[src/rtl/qpsk_tx_ctrl.sv]
// Frame sequencer for the QPSK modulator: preamble, payload bytes MSB-first, zero tail,
// one serial bit per BIT_DIV clocks, fed from a one-byte holding register.
module qpsk_tx_ctrl #(
   parameter int          BIT_DIV   = 4,
   parameter int          PRE_LEN   = 16,
   parameter logic [31:0] PRE_PAT   = 32'hCCCC,
   parameter int          TAIL_BITS = 2
) (
   input  logic       clk,
   input  logic       rst,
   input  logic       start,
   input  logic [7:0] len,
   input  logic [7:0] s_data,
   input  logic       s_valid,
   output logic       s_ready,
   output logic       x,
   output logic       bit_strobe,
   output logic       mod_en,
   output logic       busy,
   output logic       done,
   output logic       err
);
   localparam int DW = $clog2(BIT_DIV);
   localparam int PW = $clog2(PRE_LEN + 1);
   localparam int TW = $clog2(TAIL_BITS + 2);

   typedef enum logic [1:0] {IDLE, PRE, DATA, TAIL} state_t;

   state_t        state_q, state_d;
   logic [DW-1:0] div_q, div_d;
   logic [PW-1:0] pre_idx_q, pre_idx_d;
   logic [2:0]    bit_idx_q, bit_idx_d;
   logic [TW-1:0] tail_idx_q, tail_idx_d;
   logic [7:0]    len_q, len_d, acc_cnt_q, acc_cnt_d, byte_cnt_q, byte_cnt_d;
   logic [7:0]    hold_q, hold_d, shreg_q, shreg_d;
   logic          hold_vld_q, hold_vld_d, done_q, done_d, err_q, err_d;
   logic          div_last, xfer, boundary, hold_nxt, leave_data, underrun;
   logic [4:0]    pre_sel;

   always_comb begin
      state_d    = state_q;
      div_d      = div_q;
      pre_idx_d  = pre_idx_q;
      bit_idx_d  = bit_idx_q;
      tail_idx_d = tail_idx_q;
      len_d      = len_q;
      acc_cnt_d  = acc_cnt_q;
      byte_cnt_d = byte_cnt_q;
      hold_d     = hold_q;
      hold_vld_d = hold_vld_q;
      shreg_d    = shreg_q;
      done_d     = 1'b0;
      err_d      = 1'b0;
      x          = 1'b0;
      leave_data = 1'b0;
      underrun   = 1'b0;

      div_last = (div_q == DW'(BIT_DIV - 1));
      boundary = (state_q == DATA) && (div_q == '0) && (bit_idx_q == 3'd0);
      s_ready  = ((state_q == PRE) || (state_q == DATA)) && !hold_vld_q && (acc_cnt_q != len_q);
      xfer     = s_valid && s_ready;
      // Hold state as it will be at the upcoming byte boundary; underrun is resolved one
      // clock early so the error cycle is already the first TAIL cycle.
      hold_nxt = hold_vld_q || xfer;
      pre_sel  = 5'(PRE_LEN - 1) - 5'(pre_idx_q);

      if (xfer) begin
         hold_d     = s_data;
         hold_vld_d = 1'b1;
         acc_cnt_d  = acc_cnt_q + 8'd1;
      end
      if (boundary) begin
         shreg_d    = hold_q;
         hold_vld_d = 1'b0;
         byte_cnt_d = byte_cnt_q + 8'd1;
      end
      div_d = div_last ? '0 : div_q + DW'(1);

      case (state_q)
         IDLE: begin
            div_d = '0;
            if (start && (len != 8'd0) && !done_q) begin
               state_d    = PRE;
               len_d      = len;
               acc_cnt_d  = 8'd0;
               byte_cnt_d = 8'd0;
               pre_idx_d  = '0;
               bit_idx_d  = 3'd0;
               hold_vld_d = 1'b0;
            end
         end
         PRE: begin
            x = PRE_PAT[pre_sel];
            if (div_last) begin
               pre_idx_d = pre_idx_q + PW'(1);
               if (pre_idx_q == PW'(PRE_LEN - 1)) begin
                  if (hold_nxt) begin
                     state_d = DATA;
                     div_d   = '0;
                  end else begin
                     underrun = 1'b1;
                  end
               end
            end
         end
         DATA: begin
            x = boundary ? hold_q[7] : shreg_q[3'd7 - bit_idx_q];
            if (div_last) begin
               bit_idx_d = bit_idx_q + 3'd1;
               if (bit_idx_q == 3'd7) begin
                  if (byte_cnt_q == len_q) leave_data = 1'b1;
                  else if (!hold_nxt)      underrun   = 1'b1;
               end
            end
         end
         TAIL: begin
            if (div_last) begin
               tail_idx_d = tail_idx_q + TW'(1);
               if (tail_idx_q == TW'(TAIL_BITS - 1)) begin
                  state_d = IDLE;
                  done_d  = 1'b1;
               end
            end
         end
         default: state_d = IDLE;
      endcase

      if (leave_data || underrun) begin
         err_d      = underrun;
         div_d      = '0;
         tail_idx_d = '0;
         if (TAIL_BITS == 0) begin
            state_d = IDLE;
            done_d  = 1'b1;
         end else begin
            state_d = TAIL;
         end
      end

      busy       = (state_q != IDLE);
      mod_en     = busy;
      bit_strobe = busy && (div_q == '0);
      done       = done_q;
      err        = err_q;
   end

   always_ff @(posedge clk) begin
      if (!rst) begin
         state_q    <= IDLE;
         div_q      <= '0;
         pre_idx_q  <= '0;
         bit_idx_q  <= 3'd0;
         tail_idx_q <= '0;
         len_q      <= 8'd0;
         acc_cnt_q  <= 8'd0;
         byte_cnt_q <= 8'd0;
         hold_q     <= 8'd0;
         hold_vld_q <= 1'b0;
         shreg_q    <= 8'd0;
         done_q     <= 1'b0;
         err_q      <= 1'b0;
      end else begin
         state_q    <= state_d;
         div_q      <= div_d;
         pre_idx_q  <= pre_idx_d;
         bit_idx_q  <= bit_idx_d;
         tail_idx_q <= tail_idx_d;
         len_q      <= len_d;
         acc_cnt_q  <= acc_cnt_d;
         byte_cnt_q <= byte_cnt_d;
         hold_q     <= hold_d;
         hold_vld_q <= hold_vld_d;
         shreg_q    <= shreg_d;
         done_q     <= done_d;
         err_q      <= err_d;
      end
   end
endmodule
[config.mk]
export PLATFORM = asap7
export DESIGN_NAME = qpsk_tx_ctrl
export DESIGN_NICKNAME = d
export VERILOG_FILES = /design/src/rtl/qpsk_tx_ctrl.sv
export SDC_FILE = /design/constraint.sdc
export NUM_CORES = 1
export LEC_CHECK = 0
export ABC_AREA = 1
export BUFFER_PORTS_ARGS = -buffer_cell BUFx2_ASAP7_75t_R
export CORE_UTILIZATION = 43
export CORNER = WC
export DETAILED_ROUTE_END_ITERATION = 6
export SYNTH_ARGS = -nofsm -noshare
export SYNTH_HDL_FRONTEND = slang
export SYNTH_SLANG_ARGS = --single-unit
[constraint.sdc]
# times in ps, capacitances in fF
create_clock -name clk -period 770 [get_ports clk]
set_input_delay 154 -clock clk [delete_from_list [all_inputs] [get_ports clk]]
set_output_delay 154 -clock clk [all_outputs]
set_load 1 [all_outputs]
==> results.toml, run 1 <==
[status]
status = "complete, no violations"

[clock_network]
cts_hold_buffers = 0
cts.reportedPaths.clkPinSlew_ps = 50
cts_setup_buffers = 0
clockRootBuffer = "BUFx2"
cts_tree = "done"
cts_resized = 0
cts.htree.levels = 3
clk_latency_ps = 95
numCtsBuffers = 9
ctsLongestPathBuffers = 2
cts.sinks = 57

[worst_setup_path]
cpMaxStageDelayCell = "DFFHQNx1"
path_class = "flip-flop to primary output"
critPathRequiredTime_ps = 616
worstPathMaxFanout = 7
endpoint_kind = "primary output"
path_cells = "INVx1 > AO21x1 > AO21x1 > AND3x1 > NOR2x1 > AO21x1 > AO21x1 > BUFx2"
start_kind = "flip-flop"
arrival_ps = 495
slowest_delay_ps = 124
critPathMostFrequentCell = "AO21x1"

[place]
dp_cells = 441
dp_slack_ps = 235
dp_hpwl_um = 582
io_buffers = 26
gp_congestion = 0.512

[sta]
rsz0062_at_grt = "false"
post-route-min-period_ps = 649
finalHoldViolations = 0
relSlewSlack_pct = 53.0
final-max-slew-violation-count = 0
post-route-period-util_pct = 84.3
setup_slack_ps = 121
setup_violations = 0
worst_pin_slew_ps = 150
tns_ps = 0
skew_ps = 9.44
timing.fmax_mhz = 1540

[layout]
syn_to_final_growth_pct = 7.91
layout.cells.non_filler = 456
final_cell_mix = "DFFHQNx1 (57), NAND2x1 (40), NOR2x1 (38), BUFx2 (38), INVx1 (32)"
layout.nets = 396
final_core_util_pct = 47.2
antennaDiodeCount = 0
drive_gt1_share_pct = 30.3
final_common_cell = "DFFHQNx1"

[global_route]
grt_max_degree = 30
grt_pass1_wl_mm = 1.28
grt_pass1_vias = 2747
globalRoute.totalOverflow = 0
grt_util_all_layers_pct = 6.66

[die]
fp.dieH_um = 12.4
fp.coreArea_um2 = 106
core.rowCount = 38
die_x_um = 12.4
die-area_um2 = 153
pin_count = 27
start_util_pct = 43.7

[detailed_routing]
drc = 0
final_antenna_net_count = 0
vias_per_cell = 6.24
vias = 2847
drt_wl_total_um = 770
drtIter0Drc = 40
dr.pass1.iters = 2
wl_per_cell_um = 1.69

[logic_synthesis]
synth_cell_type_count = 32
synth_top_cell_area_share_pct = 35.9
ys_seq_area_share_pct = 35.9
ys_ff_latch = 57
postSynthAreaPerCell_um2 = 0.127
syn-cell-area_um2 = 46.3
synth_top_cells_by_area = "DFFHQNx1 (36%), NAND2x1 (7.6%), NOR2x1 (7.2%)"
netlist_instances = 365
syn_nets = 385
yosysWarnings = 1
yosysTopAreaCell = "DFFHQNx1"

[power_and_ir_drop]
leakage_nw = 590
power_w = 0.000174
p_per_area_nw_per_um2 = 3490
ir_drop_mv = 2.26

[flow_run]
cap_violations = 0

[hold_path]
min_path_type = "flip-flop to flip-flop"
critical path, delay by kind of cell, from the launching register on:
kind	cells	cell delay, ps
and+or+nand+nor	2	56
buffers and inverters	2	89
DFF	1	123
AOI/OAI and AO/OA	4	131
final cells by class:
class / instances / area (um^2)
Fill cell: 556 / 55.9
Multi-Input combinational cell: 241 / 25.3
Sequential cell: 57 / 16.6
Tap cell: 76 / 2.22
Timing Repair Buffer: 28 / 2.04
Inverter: 39 / 1.92
Clock buffer: 12 / 1.60
Clock inverter: 3 / 0.219
Yosys cell counts, drive strengths merged:
master and instances:
AOI21 21, OAI21 10, INV 39, BUF 28
OR4 2, DFFHQN 57, XOR2 17, NAND3 3
NOR2 40, AND3 27, OR2 2, XNOR2 8
AOI211 1, AO32 1, AND2 9, AO21 23
OA211 16, NAND2 43, OA21 9, AOI221 1
OR3 4, NOR3 1, AND4 3
metal layers:
metal / track usage (%) / routed length, um / vias to the layer above / share of wire, %
M6: 0 / 0 / 0 / 0
M3: 12.9 / 368 / 112 / 48
M1: - / - / 1198 / -
M7: 0 / 0 / - / 0
M4: 2.84 / 56 / 23 / 7.3
M2: 14.9 / 326 / 1514 / 42
M5: 2.04 / 19 / 0 / 2.5
worst paths after layout:
kind | startpoint | end | slack (ps) | cells after the start
max | bit_idx_q[1]$_SDFFE_PN0P_ | x | 121 | 8
min | shreg_q[4]$_SDFFE_PN0P_ | shreg_q[4]$_SDFFE_PN0P_ | 76 | 1
min reg2reg | shreg_q[4]$_SDFFE_PN0P_ | shreg_q[4]$_SDFFE_PN0P_ | 76 | 1
max reg2reg | state_q[1]$_SDFFE_PN0P_ | byte_cnt_q[6]$_SDFF_PN0_ | 262 | 10
metrics by stage:
stage	hold WS [ps]	instance area (um^2)
5_1_grt	75.5	49.9
6_report	76.3	49.9
3_5_place_dp	77.7	48.1
4_1_cts	77.4	49.9
2_1_floorplan	74.1	46.3
3_3_place_gp	78.5	48.1
flip-flops by register name, summed over array words and instances (netlist names):
register	cells
acc_cnt_q	8
bit_idx_q	3
len_q	8
tail_idx_q	2
div_q	2
shreg_q	8
byte_cnt_q	8
pre_idx_q	5
hold_vld_q	1
done	1
err	1
hold_q	8
state_q	2
kinds of logic (layout without fill, tap and decap cells):
group	count (synthesis)	after routing	share of synthesized area (%)
AO/OA/AOI/OAI	82	82	19.3
buffers and inverters	67	82	9.39
XOR/XNOR	25	25	8.70
flip-flops	57	57	35.9
AND/OR/NAND/NOR	134	134	26.7
report_power, final:
group          total [W]  internal [W]  switching [W]
Sequential     0.0000792     0.0000745     0.00000455
Clock          0.0000582     0.0000318      0.0000264
Combinational  0.0000369     0.0000176      0.0000189
No activity file was read; power rests on OpenSTA's default activity.
==> inputs of run 2 (changes only) <==
clock period = 580 ps   (was 770 ps; I/O delays follow)
==> run 2 against run 1 <==
- final area grew 0.76%
- largest power group unchanged
- worst setup slack lost 98 ps
- combinational power grew 41%
- first-iteration DRC count grew 140%
- cell count grew 2.4%
- critical path depth is the same
- worst hold slack lost 19 ps
==> results.toml, run 2 (synthesized netlist as in run 1, its figures left out) <==
[sta]
final-max-slew-violation-count = 0
tns_ps = 0
whs_ps = 57.6
post-route-min-period_ps = 557
rsz0062_at_grt = "false"
finalHoldViolations = 0
setup_slack_ps = 22.6
setup_violations = 0
relSlewSlack_pct = 53.1
skew_ps = 9.89
timing.fmax_mhz = 1790
worst_pin_slew_ps = 150
post-route-period-util_pct = 96.1

[worst_setup_path]
start_kind = "flip-flop"
endpoint_kind = "primary output"
rrSetupSlack_ps = 87
worstPathMaxFanout = 3
path_class = "flip-flop to primary output"
arrival_ps = 441
critPathRequiredTime_ps = 464

[clock_network]
cts_hold_buffers = 0
cts.htree.levels = 3
numCtsBuffers = 9
clockRootBuffer = "BUFx2"
cts.sinks = 57
ctsLongestPathBuffers = 2
clk_latency_ps = 93
cts_tree = "done"
cts.reportedPaths.clkPinSlew_ps = 45

[die]
start_util_pct = 43.7
die_x_um = 12.4
fp.coreArea_um2 = 106
die-area_um2 = 153
pin_count = 27
core.rowCount = 38
fp.dieH_um = 12.4

[place]
dp_hpwl_um = 589
gp_congestion = 0.515
postPlaceCellArea_um2 = 48.3
io_buffers = 26
dp_slack_ps = 85.4

[detailed_routing]
wl_per_cell_um = 1.67
drt_wl_total_um = 779
vias_per_cell = 6.19
vias = 2893
final_antenna_net_count = 0
dr.pass1.iters = 4
drtIter0Drc = 95
drc = 0

[global_route]
grt_pass1_wl_mm = 1.26
grt_pass1_vias = 2756
grt_max_degree = 29
grt_util_all_layers_pct = 6.56
globalRoute.totalOverflow = 0

[power_and_ir_drop]
internal_power_w = 0.000148
p_switching_w = 0.0000653
p_sw_share_pct = 30.5
p_per_area_nw_per_um2 = 4250
leakage_nw = 596
seq_power_share_pct = 48.8
clkPwrFrac_pct = 26.8
ir_drop_mv = 1.60
pwr-share-comb_pct = 24.4

[layout]
seq_area_um2 = 16.6
layout.nets = 407
nFillCells = 555
final_cell_mix = "DFFHQNx1 (57), BUFx2 (47), NAND2x1 (40), NOR2x1 (38), INVx1 (30)"
final_common_cell = "DFFHQNx1"
antennaDiodeCount = 0
syn_to_final_growth_pct = 8.73
drive_gt1_share_pct = 32.7
fin_area_um2 = 50.3
multi_input_area_um2 = 25.4

[hold_path]
min_path_type = "input pin to flip-flop"

[status]
status = "complete, no violations"

[flow_run]
cap_violations = 0
==> run 2: worst paths after layout <==
| path | cells past startpoint | end | startpoint |
|---|---|---|---|
| worst min-delay path | 2 | hold_q[7]$_SDFFE_PN0P_ | s_data[7] |
| worst min register to register | 1 | shreg_q[4]$_SDFFE_PN0P_ | shreg_q[4]$_SDFFE_PN0P_ |
| worst max register to register | 11 | byte_cnt_q[6]$_SDFF_PN0_ | bit_idx_q[1]$_SDFFE_PN0P_ |
| worst max-delay path | 8 | x | bit_idx_q[1]$_SDFFE_PN0P_ |
==> run 2: per-stage QoR <==
| step | utilization [%] | power (W) | instances |
|---|---|---|---|
| after detailed placement | 45.6 | 0.000159 | 443 |
| after global placement | 45.6 | 0.000159 | 443 |
| after CTS | 47.3 | 0.000215 | 464 |
| after floorplan | - | 0.000155 | 365 |
| final | 47.5 | 0.000214 | 467 |
| after global routing | 47.5 | 0.000221 | 467 |
==> run 2: cell type report <==
type                       count  area share (%)
sequential                    57            33.0
inverter                      39            3.88
timing repair buffer          39            5.74
tap                           76            4.40
multi-input combinational    241            50.4
clock buffer                  13            2.23
clock inverter                 2           0.290
==> run 2: what timing repair did <==
action                                  CTS  global route
resized for setup                         1             4
hold endpoints to repair                  0             0
setup buffers                             6             3
pin swaps                                 0             2
endpoints found under the setup margin    1             1
==> run 2: critical path, stage by stage (launching register included) <==
cell and delay (ps):
DFFHQNx1 98, BUFx3 38, BUFx3 27, AO21x1 30, AOI21x1 15, OR3x1 44, AO21x1 32, AO21x1 33
BUFx2 31
==> run 2: routing by layer <==
layer	up-vias	GRT usage (%)	routed length [um]
M1	1220	-	-
M2	1577	15.0	354
M3	77	12.7	368
M4	19	2.87	40
M5	0	1.58	15
M6	0	0	0
M7	-	0	0
==> run 2: power by group through the flow <==
stage               Combinational, W  Sequential, W  Clock [W]
floorplan                  0.0000468       0.000108          0
global placement           0.0000493       0.000109          0
detailed placement         0.0000494       0.000109          0
CTS                        0.0000517       0.000104  0.0000583
global route               0.0000548       0.000105  0.0000618
finish                     0.0000521       0.000104  0.0000573
==> inputs of run 3 (changes only) <==
CELL_PAD_IN_SITES_DETAIL_PLACEMENT = 1   (was unset)
CELL_PAD_IN_SITES_GLOBAL_PLACEMENT = 2   (was unset)
CORE_MARGIN = 1   (was unset)
CORE_UTILIZATION = 36   (was 43)
PLACE_DENSITY_LB_ADDON = 0.1   (was unset)
==> run 3 against run 2 <==
- non-clock buffer count is 3 lower
- power is 20% higher
- cell count is 0.86% higher
- sequential power hardly changed
- first-iteration DRC count is 52% lower
- via count is 2.0% lower
- combinational power is 0.8% lower
- worst setup slack worse by 0.63 ps
- clock power is 75% higher
- sequential cell count stayed put
- die area is 16% higher
- register-to-register slack better by 3 ps
==> results.toml, run 3 (synthesized netlist as in run 1, its figures left out) <==
[worst_setup_path]
critPathCapture = "x"
start_kind = "flip-flop"
endpoint_kind = "primary output"
path_class = "flip-flop to primary output"
crit_path_start = "bit_idx_q[1]$_SDFFE_PN0P_"
rrSetupSlack_ps = 90
worstReg2RegStart = "state_q[1]$_SDFFE_PN0P_"
critPathRequiredTime_ps = 464
reg2reg_to = "byte_cnt_q[5]$_SDFF_PN0_"
worstPathMaxFanout = 4
arrival_ps = 442
reg2reg_depth = 9

[die]
fp.dieH_um = 13.3
die_x_um = 13.3
die-area_um2 = 178
start_util_pct = 37.0
core.rowCount = 41
fp.coreArea_um2 = 125
pin_count = 27

[clock_network]
cts.reportedPaths.clkPinSlew_ps = 33
cts.htree.levels = 3
ctsLongestPathBuffers = 2
cts_hold_buffers = 0
cts_tree = "done"
clk_latency_ps = 90
cts.sinks = 57
clockRootBuffer = "BUFx4"
numCtsBuffers = 9

[sta]
worst_pin_slew_ps = 150
tns_ps = 0
rsz0062_at_grt = "true"
relSlewSlack_pct = 53.1
finalHoldViolations = 0
whs_ps = 59.3
skew_ps = 6.26
post-route-min-period_ps = 558
post-route-period-util_pct = 96.2
timing.fmax_mhz = 1790
setup_violations = 0
final-max-slew-violation-count = 0

[detailed_routing]
wl_m2_um = 405
dr.pass1.iters = 2
wl_per_cell_um = 1.84
dr_wl_m4_um = 30
vias = 2835
final_antenna_net_count = 0
wl_m3_um = 399
drtIter0Drc = 46
drt_wl_total_um = 868
vias_per_cell = 6.02
drc = 0

[global_route]
grt_pass1_wl_mm = 1.40
grt_util_all_layers_pct = 6.36
grt_pass1_vias = 2890
grt_max_degree = 29
globalRoute.totalOverflow = 0

[layout]
drive_gt1_share_pct = 32.4
layout.nets = 404
syn_to_final_growth_pct = 11.2
layout.cells.non_filler = 471
final_cell_mix = "DFFHQNx1 (57), NAND2x1 (40), NOR2x1 (38), BUFx2 (35), INVx1 (30)"
antennaDiodeCount = 0
final_common_cell = "DFFHQNx1"

[power_and_ir_drop]
ir_drop_mv = 3.07
p_per_area_nw_per_um2 = 4990
power_w = 0.000257
leakage_nw = 618

[place]
gp_congestion = 0.521
dp_cells = 449
io_buffers = 26
dp_hpwl_um = 668

[flow_run]
cap_violations = 0

[status]
status = "complete, no violations"

[hold_path]
min_path_type = "input pin to flip-flop"
[run 3: cell count changes in the layout (fill, tap and decap cells not counted)]
cell	change
INVx3	-1
BUFx4	+9
BUFx10	+1
BUFx2	-12
BUFx3	-1
BUFx24	+2
[run 3: layout make-up]
cell class	count	area, um^2
well taps	82	2.39
clock inverters	1	0.0729
flip-flops and latches	57	16.6
repair buffers	36	2.65
fillers	786	73.5
clock buffers	15	2.39
inverters	39	1.95
multi-input cells	241	25.4
[run 3: per-layer routing]
layer  vias up  part of all wire, %  GRT usage (%)
M1        1215                    -              -
M2        1527                   47           14.5
M6           0                    0              0
M4          30                  3.5           2.06
M7           -                    0              0
M3          63                   46           11.9
M5           0                  3.8           2.83
[run 3: worst max-delay path, cell delays in order (launching register included)]
cell	delay, ps
DFFHQNx1	106
BUFx3	45
AO21x1	28
AO21x1	23
AND3x1	38
NOR2x1	16
AO21x1	32
AO21x1	33
BUFx3	29
[run 3: worst min path at each step]
stage | start | endpoint | slack [ps] | cells past startpoint
floorplan | shreg_q[0]$_SDFFE_PN0P_ | shreg_q[0]$_SDFFE_PN0P_ | 74 | 1
global placement | shreg_q[3]$_SDFFE_PN0P_ | shreg_q[3]$_SDFFE_PN0P_ | 77 | 1
detailed placement | shreg_q[0]$_SDFFE_PN0P_ | shreg_q[0]$_SDFFE_PN0P_ | 78 | 1
CTS | s_data[7] | hold_q[7]$_SDFFE_PN0P_ | 56 | 2
global route | s_data[7] | hold_q[7]$_SDFFE_PN0P_ | 49 | 2
finish | s_data[7] | hold_q[7]$_SDFFE_PN0P_ | 59 | 2
[run 3: power by group]
group	switching, W	internal (W)
clock network	0.0000357	0.0000643
registers	0.00000569	0.0000994
logic	0.0000266	0.0000247
[run 3: metrics by stage]
stage	cell area, um^2	util [%]	setup slack (ps)
final	51.5	41.2	21.9
after global routing	51.5	41.2	-3.04
after CTS	51.2	41.0	2.92
after detailed placement	48.4	38.8	76.7
after global placement	48.4	38.8	73.7
after floorplan	46.3	-	125
[run 3: timing repair]
| item | CTS | global route |
|---|---|---|
| gates resized for setup | 1 | 4 |
| pin swaps | 0 | 3 |
| endpoints found under the setup margin | 1 | 1 |
| setup buffers | 4 | 2 |
| endpoints found under the hold margin | 0 | 0 |
